### src/rtl/uart_rx.sv
// uart_rx: 8N1 serial receiver with mid-bit sampling, a held data byte and sticky error flags.
// Revision: 1.0
`default_nettype none

module uart_rx #(
  parameter int unsigned DIV = 104
) (
  input  logic       clk,
  input  logic       rst,
  input  logic       rx,
  input  logic       rd,
  output logic [7:0] data,
  output logic       valid,
  output logic       frame_err,
  output logic       overrun,
  output logic       busy
);

  localparam logic [15:0] HALF_M1 = 16'(DIV / 2 - 1);
  localparam logic [15:0] FULL_M1 = 16'(DIV - 1);

  typedef enum logic [2:0] {
    S_IDLE  = 3'd0,
    S_START = 3'd1,
    S_DATA  = 3'd2,
    S_STOP  = 3'd3,
    S_BREAK = 3'd4
  } state_t;

  state_t      state, state_n;
  logic        rx_m, rx_s;
  logic [15:0] cnt, cnt_n;
  logic [2:0]  idx, idx_n;
  logic [7:0]  sh, sh_n;
  logic [7:0]  data_n;
  logic        valid_n, frame_err_n, overrun_n;
  logic        tick;

  always_ff @(posedge clk) begin
    if (rst) begin
      rx_m      <= 1'b1;
      rx_s      <= 1'b1;
      state     <= S_IDLE;
      cnt       <= '0;
      idx       <= '0;
      sh        <= '0;
      data      <= '0;
      valid     <= 1'b0;
      frame_err <= 1'b0;
      overrun   <= 1'b0;
    end else begin
      rx_m      <= rx;
      rx_s      <= rx_m;
      state     <= state_n;
      cnt       <= cnt_n;
      idx       <= idx_n;
      sh        <= sh_n;
      data      <= data_n;
      valid     <= valid_n;
      frame_err <= frame_err_n;
      overrun   <= overrun_n;
    end
  end

  assign tick = (cnt == 16'd0);
  assign busy = (state != S_IDLE);

  always_comb begin
    state_n     = state;
    cnt_n       = cnt - 16'd1;
    idx_n       = idx;
    sh_n        = sh;
    data_n      = data;
    // A read clears the flags; a same-edge delivery or framing error below overrides it.
    valid_n     = valid & ~rd;
    frame_err_n = frame_err & ~rd;
    overrun_n   = overrun & ~rd;

    case (state)
      S_IDLE: begin
        if (!rx_s) begin
          cnt_n   = HALF_M1;
          state_n = S_START;
        end
      end
      S_START: begin
        if (tick) begin
          if (!rx_s) begin
            cnt_n   = FULL_M1;
            idx_n   = 3'd0;
            state_n = S_DATA;
          end else begin
            state_n = S_IDLE;
          end
        end
      end
      S_DATA: begin
        if (tick) begin
          sh_n  = {rx_s, sh[7:1]};
          cnt_n = FULL_M1;
          if (idx == 3'd7) begin
            state_n = S_STOP;
          end else begin
            idx_n = idx + 3'd1;
          end
        end
      end
      S_STOP: begin
        if (tick) begin
          if (rx_s) begin
            data_n  = sh;
            valid_n = 1'b1;
            if (valid && !rd) begin
              overrun_n = 1'b1;
            end
            state_n = S_IDLE;
          end else begin
            frame_err_n = 1'b1;
            state_n     = S_BREAK;
          end
        end
      end
      S_BREAK: begin
        // Stay here until the line returns high so a held-low line reports only once.
        if (rx_s) begin
          state_n = S_IDLE;
        end
      end
      default: begin
        state_n = S_IDLE;
      end
    endcase
  end

endmodule

`default_nettype wire

### config.mk
export PLATFORM = ihp-sg13g2
export DESIGN_NAME = uart_rx
export DESIGN_NICKNAME = d
export VERILOG_FILES = /design/src/rtl/uart_rx.sv
export SDC_FILE = /design/constraint.sdc
export NUM_CORES = 1
export LEC_CHECK = 0
export BUFFER_PORTS_ARGS = -buffer_cell sg13g2_buf_4
export CAP_MARGIN = 20
export CORE_ASPECT_RATIO = 1.2
export CORE_MARGIN = 24
export CORE_UTILIZATION = 30
export DETAILED_ROUTE_END_ITERATION = 16
export SYNTH_ARGS = -nofsm -noshare
export SYNTH_HDL_FRONTEND = slang
export SYNTH_SLANG_ARGS = --single-unit
### constraint.sdc
create_clock -name clk -period 1.7 [get_ports clk]
set_input_delay 0.34 -clock clk [delete_from_list [all_inputs] [get_ports clk]]
set_output_delay 0.34 -clock clk [all_outputs]
set_load 0.03 [all_outputs]
# [Yosys cells after proc, flatten, opt, wreduce, memory -nomap -nowiden]
# Index checks and enable logic that the tools add are counted.
[word_totals] reg_bits=43 out_inout_bits=12 inputBits=4 word_cells=68
[op_classes] n_addsub=2 bitwise_logic=4 mux=29 n_eq_ne=13 n_reduce_logical=10
[op_table] cell="$mux W16" count=4
[op_table] cell="$pmux W16 S3" count=1
[op_table] cell="$mux W3" count=11
[op_table] cell="$logic_not A16 Y1" count=1
[op_table] cell="$ne A2 B2 Y1 const B" count=8
[op_table] cell="$sub A16 B1 Y16 const B" count=1
[op_table] cell="$pmux W3 S5" count=1
[op_table] cell="$mux W1" count=10
[op_table] cell="$eq A3 B2 Y1 const B" count=2
[op_table] cell="$eq A3 B3 Y1 const B" count=2
[op_table] cell="$pmux W3 S2" count=1
[op_table] cell="$reduce_and A6 Y1" count=1
[op_table] cell="$reduce_and A5 Y1" count=1
[op_table] cell="$add A3 B1 Y3 const B" count=1
[op_table] cell="$and A1 B1 Y1" count=3
[op_table] cell="$eq A3 B1 Y1 const B" count=1
[op_table] cell="$logic_not A3 Y1" count=1
[op_table] cell="$reduce_and A3 Y1" count=1
[op_table] cell="$reduce_bool A3 Y1" count=1
[op_table] cell="$mux W2" count=1
[op_table] cell="$reduce_and A2 Y1" count=1
[op_table] cell="$reduce_bool A2 Y1" count=1
[op_table] cell="$logic_and A1 B1 Y1" count=1
[op_table] cell="$logic_not A1 Y1" count=1
[op_table] cell="$not A1 Y1" count=1

# [Depth between registers and ports, before layout]
# Gate-level depths: netlist (run 1).
[depth] depth_word=6 ltp_mapped=7 depth_no_buf=5

# [Least setup slack after synthesis (run 1)]
# No wires, ideal clock.
[synth_path] path_type="register to register" startpoint="reg cnt[0]" endpoint="reg idx[1]" setup_time_ns=0.127 arrival_time_ns=1.151 path_buffers=2 required_ns=1.573 period_less_slack_ns=1.278 path_stages_with_launch=8 slack_ns=0.422 cell_sequence="dfrbpq_1 nor4_2 nand4_1 buf_4 or3_1 buf_4 or4_1 o21ai_1"
[synth_via] elab_chain_len=3 elab_cells_between_ends=4 classes_between="eq/ne: 2; reduce/logical: 2"
[synth_lines] element="start: declaration" line="32" text="logic [15:0] cnt, cnt_n;"
[synth_lines] element="start signal: assignment" line="55" text="cnt <= cnt_n;"
[synth_lines] element="$logic_not A16 Y1 *" line="65" text="assign tick = (cnt == 16'd0);"
[synth_lines] element="$ne A2 B2 Y1 (no line)"
[synth_lines] element="$reduce_and A5 Y1 (no line) *"
[synth_lines] element="end signal: assignment" line="56" text="idx <= idx_n;"
[synth_lines] element="end: declaration" line="33" text="logic [2:0] idx, idx_n;"
# Every way passes the cells marked *; elsewhere a longest branch is shown, timed or not.
# A chain may end at the register's enable or synchronous reset.

# [Worst setup path after layout (run 1)]
[layout_path] startpoint="reg cnt[0]" endpoint="reg cnt[10]"
[layout_via] elab_chain_len=4 elab_cells_between_ends=7 classes_between="add/sub: 1; mux: 5; reduce/logical: 1"
[layout_lines] element="$sub A16 B1 Y16" line="70" text="cnt_n = cnt - 16'd1;"
[layout_lines] element="$mux W16" line="88" text="if (!rx_s) begin"
[layout_lines] element="$mux W16" line="87" text="if (tick) begin"
[layout_lines] element="$pmux W16 S3 *" line="79" text="case (state)"
# Marks and branches as above.

==> results of run 1 <==
power groups by stage:
| stage | Sequential [mW] | Clock, mW | Combinational (mW) |
|---|---|---|---|
| final | 1.53 | 0.442 | 0.326 |
| after global routing | 1.53 | 0.505 | 0.367 |
| after CTS | 1.53 | 0.457 | 0.323 |
| after detailed placement | 1.55 | 0 | 0.320 |
| after global placement | 1.54 | 0 | 0.316 |
| after floorplan | 1.53 | 0 | 0.275 |
final cells by class:
type / count / area [um^2] / share of cell area, %
Tie cell: 43 / 312 / 6.89
Clock inverter: 5 / 27.2 / 0.601
Multi-Input combinational cell: 168 / 1580 / 34.8
Sequential cell: 43 / 2110 / 46.5
Clock buffer: 9 / 131 / 2.88
Inverter: 5 / 27.2 / 0.601
Timing Repair Buffer: 33 / 350 / 7.73
state kept, by name (all words and copies together) (netlist names):
name       cells
cnt           16
data           8
frame_err      1
idx            3
overrun        1
rx_m           1
rx_s           1
sh             8
state          3
valid          1
stage by stage:
| step | utilization (%) | instance area [um^2] | setup WS (ns) |
|---|---|---|---|
| 5_1_grt | 36.5 | 4530 | 0.0593 |
| 3_5_place_dp | 35.2 | 4370 | 0.226 |
| 3_3_place_gp | 35.2 | 4370 | 0.253 |
| 4_1_cts | 36.5 | 4530 | 0.199 |
| 6_report | 36.5 | 4530 | 0.191 |
| 2_1_floorplan | - | 4140 | 0.422 |
synth_stat cells, drive strengths merged:
master	n	area [um^2]
nand2b	2	18.1
nor4	6	76.2
or4	2	29.0
buf	12	112
nand4	4	43.5
inv	5	27.2
a21o	4	50.8
or2	5	45.4
xor2	6	87.1
nor2	16	123
and2	3	27.2
o21ai	23	209
a21oi	30	272
xnor2	3	43.5
nand3	3	27.2
or3	2	25.4
a22oi	1	10.8
nand3b	2	25.4
tiehi	1	7.26
dfrbpq	43	2110
nor3	8	79.8
a221oi	1	14.5
nor2b	3	27.2
nand2	42	305
mux2	2	36.3
per-layer routing:
layer / up-vias / wire length, um / share of wire, % / global-route usage [%]
Metal1: 932 / - / - / -
Metal2: 757 / 3600 / 57 / 9.84
Metal3: 31 / 2580 / 41 / 5.24
Metal4: 2 / 143 / 2.3 / 0
Metal5: - / 3 / 0.047 / 0
final timing paths:
path,cells after the start,endpoint,startpoint
worst max-delay path,6,cnt[10],cnt[0]
worst min-delay path,2,cnt[0],rst
worst max register to register,6,cnt[10],cnt[0]
worst min register to register,1,rx_s,rx_m
logic make-up (layout without fill, tap and decap cells):
logic type | after synthesis | count (layout) | synth area share [%]
flip-flops | 43 | 43 | 55.0
XOR/XNOR | 9 | 9 | 3.41
AND/OR/NAND/NOR | 98 | 98 | 22.3
other | 1 | 43 | 0.189
multiplexers | 2 | 2 | 0.947
buffers and inverters | 17 | 52 | 3.65
AO/OA/AOI/OAI | 59 | 59 | 14.5
worst max-delay path, delay by kind of cell (launching register included):
| family | cells | cell delay (ns) |
|---|---|---|
| AO/OA/AOI/OAI | 1 | 0.07 |
| buffers and inverters | 1 | 0.20 |
| flip-flops | 1 | 0.23 |
| AND/OR/NAND/NOR | 4 | 0.89 |
==> flow_metrics.env, run 1 <==
export IMPL_grt_pass1_wl_mm=10.5
export IMPL_grt_pass1_vias=1692
export IMPL_combPwrFrac_pct=14.2
export IMPL_antennaDiodeCount=0
export IMPL_p_total_mw=2.29
export IMPL_switching_share_pct=21.0
export IMPL_cts_clk_slew_worst_paths_ns=0.05
export IMPL_layoutNonFillerInstCount=306
export IMPL_max_clock_freq_mhz=663
export IMPL_crit_path_frequent_cell="nand4_1"
export IMPL_cp_max_fo=8
export IMPL_setup_tns_final_ns=0
export IMPL_setup_viol=0
export IMPL_antenna_found_initial=0
export IMPL_netlist_instances=229
export IMPL_cts_setup_buffers=0
export IMPL_netlist_area_mm2=0.00383
export IMPL_hold_buffers=0
export IMPL_period_needed_ns=1.51
export IMPL_grt_max_degree=9
export IMPL_ys_ff_latch=43
export IMPL_initial_utilization_pct=30.8
export IMPL_crit_slowest_cell="nand4_1"
export IMPL_status="finished, final reports clean"
export IMPL_tap_cells=0
export IMPL_p_leak_nw=505
export IMPL_hold_path_class="in -> reg"
export IMPL_drive_gt1_share_pct=9.48
export IMPL_drcViolationCount=0
export IMPL_vias=1722
export IMPL_dieHeight_um=172
export IMPL_yosysSeqAreaShare_pct=55.0
export IMPL_rsz0062_at_grt="false"
export IMPL_ir_worst_vdd_mv=6.23
export IMPL_switchingPower_mw=0.482
export IMPL_power_share_sequential_pct=66.5
export IMPL_yosys_warnings=1
export IMPL_gp_congestion=0.456
export IMPL_critPathMaxStageDelay_ns=0.29
export IMPL_p_int_mw=1.81
export IMPL_maxCapViolations=0
export IMPL_dr_first_iter_drc_count=75
export IMPL_final_cell_mix="43 x dfrbpq_1, 43 x tiehi, 42 x nand2_1"
export IMPL_coreArea_mm2=0.0124
export IMPL_ctsRootBufferMaster="buf_4"
export IMPL_fillers=815
export IMPL_portBuffers=15
export IMPL_fp_dieW_um=151
export IMPL_drv_fanout=0
export IMPL_crit_type="reg -> reg"
export IMPL_critPathCaptureType="register"
export IMPL_grt_remaining_overflow=0
export IMPL_vias_per_cell=5.63
export IMPL_fin_worst_skew_ns=0.00653
export IMPL_worst_pin_slew_ns=0.349
export IMPL_dp_cells=292
export IMPL_ant_nets=0
export IMPL_grtUsageTotal_pct=3.64
export IMPL_startpoint_type="register"
export IMPL_clock_latency_ns=0.23
export IMPL_max_clock_path_buffers=2
export IMPL_arrival_ns=1.61
export IMPL_drtPass1Iterations=4
export IMPL_crit_chain="nor4_2 > nand4_1 > nor2_2 > nand4_1 > buf_1 > o21ai_1"
export IMPL_area_growth_pct=18.3
export IMPL_slew_violations=0
export IMPL_final_nets=307
export IMPL_critPathRequiredTime_ns=1.80
export IMPL_cts_max_level=3
export IMPL_wl_per_cell_um=20.7
export IMPL_io_pins=16
export IMPL_dieArea_mm2=0.0260
export IMPL_wirelength_mm=6.33
export IMPL_ctsResizeCount=0
export IMPL_pwr_density_cell_mw_per_mm2=507
export IMPL_fp_row_count=32
export IMPL_cts_sinks=43
export IMPL_cts_tree="built"
export IMPL_hpwlAfterDp_mm=4.84
export IMPL_netlist_cell_type_count=30
export IMPL_finalCritPeriodShare_pct=88.7
export IMPL_max_slew_margin_rel_pct=86.1
export IMPL_holdWs_ns=0.242
export IMPL_timing_hold_violations_final=0
export IMPL_numCtsBuffers=9
export IMPL_r2r_slack_ns=0.19
export IMPL_pwr_share_clk_pct=19.3
export IMPL_avgSynthCellArea_um2=16.7
Note: power is estimated with default switching activity, not from simulation.
==> run 2: changes to the inputs <==
--- a/config.mk
+++ b/config.mk
@@ -11,6 +11,7 @@
 export CORE_MARGIN = 24
 export CORE_UTILIZATION = 30
 export DETAILED_ROUTE_END_ITERATION = 16
+export GPL_TIMING_DRIVEN = 0
 export SYNTH_ARGS = -nofsm -noshare
 export SYNTH_HDL_FRONTEND = slang
 export SYNTH_SLANG_ARGS = --single-unit
==> run 2 against run 1 <==
Largest cell class unchanged. Combinational power up 9.2%. First-iteration DRC count rose by 64%. Critical endpoint is now overrun. Die area stayed put. Final cell count grew 2.9%. Sequential share of layout area is 0.89 points lower. Clock-buffer cell count stayed put. Setup slack lost 0.056 ns. Highest routed layer is now Metal4. Largest power group unchanged. Routed wire length up 4.9%.
==> flow_metrics.env, run 2 (same netlist as run 1, synthesis figures left out) <==
export IMPL_fp_row_count=32
export IMPL_worst_pin_slew_ns=0.284
export IMPL_drtPass1Iterations=4
export IMPL_antenna_found_initial=0
export IMPL_critPathCaptureType="register"
export IMPL_clock_latency_ns=0.23
export IMPL_ctsRootBufferMaster="buf_4"
export IMPL_ant_nets=0
export IMPL_cp_max_fo=8
export IMPL_dieHeight_um=172
export IMPL_hold_path_class="in -> reg"
export IMPL_final_cell_mix="43 x dfrbpq_1, 43 x tiehi, 42 x nand2_1"
export IMPL_ctsResizeCount=0
export IMPL_drive_gt1_share_pct=10.5
export IMPL_cts_sinks=43
export IMPL_wl_metal4_um=168
export IMPL_drcViolationCount=0
export IMPL_dieArea_mm2=0.0260
export IMPL_top_register="cnt"
export IMPL_grt_remaining_overflow=0
export IMPL_p_leak_nw=498
export IMPL_final_nets=316
export IMPL_wirelength_metal2_mm=3.85
export IMPL_area_growth_pct=20.6
export IMPL_max_slew_margin_rel_pct=88.7
export IMPL_dr_first_iter_drc_count=123
export IMPL_top_regs="cnt x16, data x8, sh x8"
export IMPL_vias_per_cell=5.49
export IMPL_grt_pass1_vias=1767
export IMPL_setup_viol=0
export IMPL_fp_dieW_um=151
export IMPL_antennaDiodeCount=0
export IMPL_portBuffers=15
export IMPL_holdWs_ns=0.247
export IMPL_gp_congestion=0.461
export IMPL_numCtsBuffers=9
export IMPL_wl_per_cell_um=21.1
export IMPL_critPathRequiredTime_ns=1.80
export IMPL_hpwlAfterDp_mm=5.05
export IMPL_multi_input_area_mm2=0.00158
export IMPL_coreArea_mm2=0.0124
export IMPL_cts_clk_slew_worst_paths_ns=0.05
export IMPL_period_needed_ns=1.56
export IMPL_status="finished, final reports clean"
export IMPL_max_clock_freq_mhz=639
export IMPL_finalCritPeriodShare_pct=92.0
export IMPL_slew_violations=0
export IMPL_initial_utilization_pct=30.8
export IMPL_wirelength_mm=6.64
export IMPL_r2r_slack_ns=0.14
export IMPL_timing_hold_violations_final=0
export IMPL_ir_worst_vdd_mv=4.20
export IMPL_crit_type="reg -> reg"
export IMPL_io_pins=16
export IMPL_maxCapViolations=0
export IMPL_tap_cells=0
export IMPL_grt_pass1_wl_mm=10.7
export IMPL_cts_tree="built"
export IMPL_largest_reg_flops=16
export IMPL_setup_tns_final_ns=0
export IMPL_startpoint_type="register"
export IMPL_arrival_ns=1.66
export IMPL_grtUsageTotal_pct=3.79
export IMPL_cts_max_level=3
export IMPL_pwr_density_cell_mw_per_mm2=502
export IMPL_drv_fanout=0
export IMPL_rsz0062_at_grt="false"
export IMPL_vias=1730
export IMPL_seqCellArea_mm2=0.00211
export IMPL_fillers=829
export IMPL_grt_max_degree=9
export IMPL_max_clock_path_buffers=2
export IMPL_routed_wl_metal3_mm=2.62
export IMPL_fin_worst_skew_ns=0.00766
==> run 2: worst max-delay path: stages (launching register included) <==
cell	delay [ns]
dfrbpq_1	0.23
nor4_1	0.25
nand4_1	0.16
buf_1	0.11
buf_1	0.17
nor2_2	0.12
buf_1	0.20
a21oi_1	0.10
nor3_1	0.08
==> run 2: final timing paths <==
check,from,cells past startpoint,endpoint
hold / removal,rd,2,overrun
hold reg to reg,rx_m,1,rx_s
setup / recovery,cnt[6],8,overrun
setup reg to reg,cnt[6],8,overrun
==> run 2: power by group <==
group          internal, mW  total [mW]  switching, mW
Combinational         0.153       0.356          0.203
Sequential             1.47        1.53         0.0526
Clock                 0.203       0.435          0.231
==> run 2: final cells by class <==
cell class                      count  area share, %
Sequential cell                    43           45.6
Inverter                            5          0.589
Clock inverter                      5          0.589
Clock buffer                        9           2.83
Tie cell                           43           6.76
Buffer                             12           2.44
Multi-Input combinational cell    168           34.1
Timing Repair Buffer               30           7.07
==> run 2: what timing repair did <==
item	in CTS	in global routing
setup buffers	0	3
hold buffers	0	0
endpoints found under the setup margin	0	10
==> run 2: stage by stage <==
| stage | power (mW) | util (%) | cells | setup slack [ns] | instance area, um^2 |
|---|---|---|---|---|---|
| after CTS | 2.33 | 37.0 | 312 | 0.0478 | 4600 |
| after detailed placement | 1.89 | 35.7 | 298 | 0.0947 | 4440 |
| after global routing | 2.43 | 37.2 | 315 | 0.0111 | 4620 |
| final | 2.32 | 37.2 | 315 | 0.136 | 4620 |
| after global placement | 1.88 | 35.0 | 286 | 0.236 | 4350 |
| after floorplan | 1.81 | - | 271 | 0.422 | 4140 |
==> run 2: layer usage <==
layer	vias to the layer above	part of all wire [%]	global-route usage [%]
Metal5	-	0	0
Metal4	0	2.5	0.179
Metal3	28	39	5.49
Metal2	756	58	10.0
Metal1	946	-	-
==> run 3: changes to the inputs <==
--- a/config.mk
+++ b/config.mk
@@ -12,6 +12,7 @@
 export CORE_UTILIZATION = 30
 export DETAILED_ROUTE_END_ITERATION = 16
 export GPL_TIMING_DRIVEN = 0
+export REMOVE_ABC_BUFFERS = 1
 export SYNTH_ARGS = -nofsm -noshare
 export SYNTH_HDL_FRONTEND = slang
 export SYNTH_SLANG_ARGS = --single-unit
==> run 3 against run 2 <==
First-iteration DRC count fell by 31%. Clock-buffer cell count unchanged. Sequential cell count unchanged. Fmax fell by 5.3%. Critical path type unchanged. Critical endpoint is now idx[1]. Largest power group unchanged.
==> flow_metrics.env, run 3 (same netlist as run 1, synthesis figures left out) <==
export IMPL_top_regs="cnt x16, data x8, sh x8"
export IMPL_final_core_util_pct=37.6
export IMPL_initial_utilization_pct=30.8
export IMPL_p_leak_nw=497
export IMPL_grt_pass1_wl_mm=10.9
export IMPL_grt_max_degree=9
export IMPL_hold_buffers=0
export IMPL_vias=1767
export IMPL_critPathCaptureType="register"
export IMPL_cts_sinks=43
export IMPL_p_int_mw=1.86
export IMPL_worst_pin_slew_ns=0.258
export IMPL_dieArea_mm2=0.0260
export IMPL_vias_per_cell=5.54
export IMPL_cts_max_level=3
export IMPL_dr_first_iter_drc_count=85
export IMPL_ant_nets=0
export IMPL_crit_type="reg -> reg"
export IMPL_maxCapViolations=0
export IMPL_drive_gt1_share_pct=12.2
export IMPL_grt_remaining_overflow=0
export IMPL_combPwrFrac_pct=16.7
export IMPL_grt_pass1_vias=1774
export IMPL_status="finished, final reports clean"
export IMPL_power_share_sequential_pct=64.9
export IMPL_max_clock_path_buffers=2
export IMPL_ir_worst_vdd_mv=3.77
export IMPL_fp_row_count=32
export IMPL_slew_violations=0
export IMPL_fp_dieW_um=151
export IMPL_multi_input_area_mm2=0.00159
export IMPL_final_cell_mix="43 x tiehi, 42 x nand2_1, 40 x dfrbpq_1"
export IMPL_period_needed_ns=1.65
export IMPL_cp_max_fo=8
export IMPL_ctsRootBufferMaster="buf_4"
export IMPL_gp_congestion=0.462
export IMPL_dieHeight_um=172
export IMPL_fillers=827
export IMPL_wl_per_cell_um=21.2
export IMPL_antenna_found_initial=0
export IMPL_max_slew_margin_rel_pct=89.7
export IMPL_drcViolationCount=0
export IMPL_clock_latency_ns=0.23
export IMPL_timing_hold_violations_final=0
export IMPL_final_nets=320
export IMPL_numCtsBuffers=9
export IMPL_io_pins=16
export IMPL_cts_clk_slew_worst_paths_ns=0.05
export IMPL_drtPass1Iterations=4
export IMPL_switching_share_pct=21.1
export IMPL_area_growth_pct=21.8
export IMPL_seqCellArea_mm2=0.00211
export IMPL_switchingPower_mw=0.499
export IMPL_drv_fanout=0
export IMPL_startpoint_type="register"
export IMPL_max_clock_freq_mhz=605
export IMPL_largest_reg_flops=16
export IMPL_holdWs_ns=0.254
export IMPL_critPathRequiredTime_ns=1.80
export IMPL_pwr_share_clk_pct=18.3
export IMPL_setup_viol=0
export IMPL_wirelength_mm=6.77
export IMPL_antennaDiodeCount=0
export IMPL_pwr_density_cell_mw_per_mm2=506
export IMPL_top_register="cnt"
export IMPL_hold_path_class="in -> reg"
export IMPL_hpwlAfterDp_mm=4.92
export IMPL_grtUsageTotal_pct=3.91
export IMPL_finalCritPeriodShare_pct=97.2
export IMPL_layout_commonest_cell="tiehi"
export IMPL_fin_worst_skew_ns=0.00504
export IMPL_cts_tree="built"
export IMPL_tap_cells=0
export IMPL_arrival_ns=1.75
export IMPL_portBuffers=15
export IMPL_coreArea_mm2=0.0124
run 3: layer usage:
metal | wire (um) | vias up | GRT usage (%)
Metal5 | 23 | - | 0
Metal4 | 339 | 2 | 0.268
Metal3 | 2690 | 41 | 5.57
Metal2 | 3710 | 766 | 10.4
Metal1 | - | 958 | -
run 3: path summary, 6_finish.rpt:
path,start,to,slack [ns],depth (start not counted)
worst min register to register,rx_m,rx_s,0.29,1
worst max-delay path,cnt[2],idx[1],0.05,9
worst min-delay path,rd,overrun,0.25,2
worst max register to register,cnt[2],idx[1],0.05,9
run 3: area by class of cell:
cell class | count | area share (%)
Clock buffer | 9 | 2.80
Clock inverter | 5 | 0.583
Inverter | 5 | 0.583
Multi-Input combinational cell | 168 | 34.0
Sequential cell | 43 | 45.3
Tie cell | 43 | 6.69
Timing Repair Buffer | 46 | 10.1
run 3: power groups by stage:
stage	Clock [mW]	Combinational, mW	Sequential, mW
after detailed placement	0	0.321	1.55
after floorplan	0	0.249	1.53
after global routing	0.495	0.445	1.54
after CTS	0.448	0.359	1.53
after global placement	0	0.307	1.54
final	0.432	0.395	1.53
run 3: what timing repair did:
action / in CTS / in global routing
gates resized for setup: 3 / 9
pin swaps: 3 / 6
setup endpoints to repair: 32 / 27
setup buffers: 14 / 3
run 3: worst max-delay path, cell delays in order (launching register included):
cell      delay (ns)
dfrbpq_1        0.20
nor4_2          0.17
nand4_1         0.21
buf_1           0.12
buf_2           0.13
buf_2           0.15
or3_1           0.19
buf_2           0.13
or4_1           0.17
o21ai_1         0.04
run 3: per-stage QoR:
| step | power (mW) | setup TNS [ns] | setup WS [ns] | cell area (um^2) | cells |
|---|---|---|---|---|---|
| detailed placement | 1.87 | -6.93 | -0.345 | 4360 | 290 |
| global placement | 1.85 | -22.01 | -0.824 | 4240 | 274 |
| finish | 2.36 | 0 | 0.0478 | 4670 | 319 |
| global route | 2.48 | -0.279 | -0.0454 | 4670 | 319 |
| CTS | 2.34 | 0 | 0.0206 | 4620 | 318 |
| floorplan | 1.78 | -1.40 | -0.152 | 4020 | 259 |
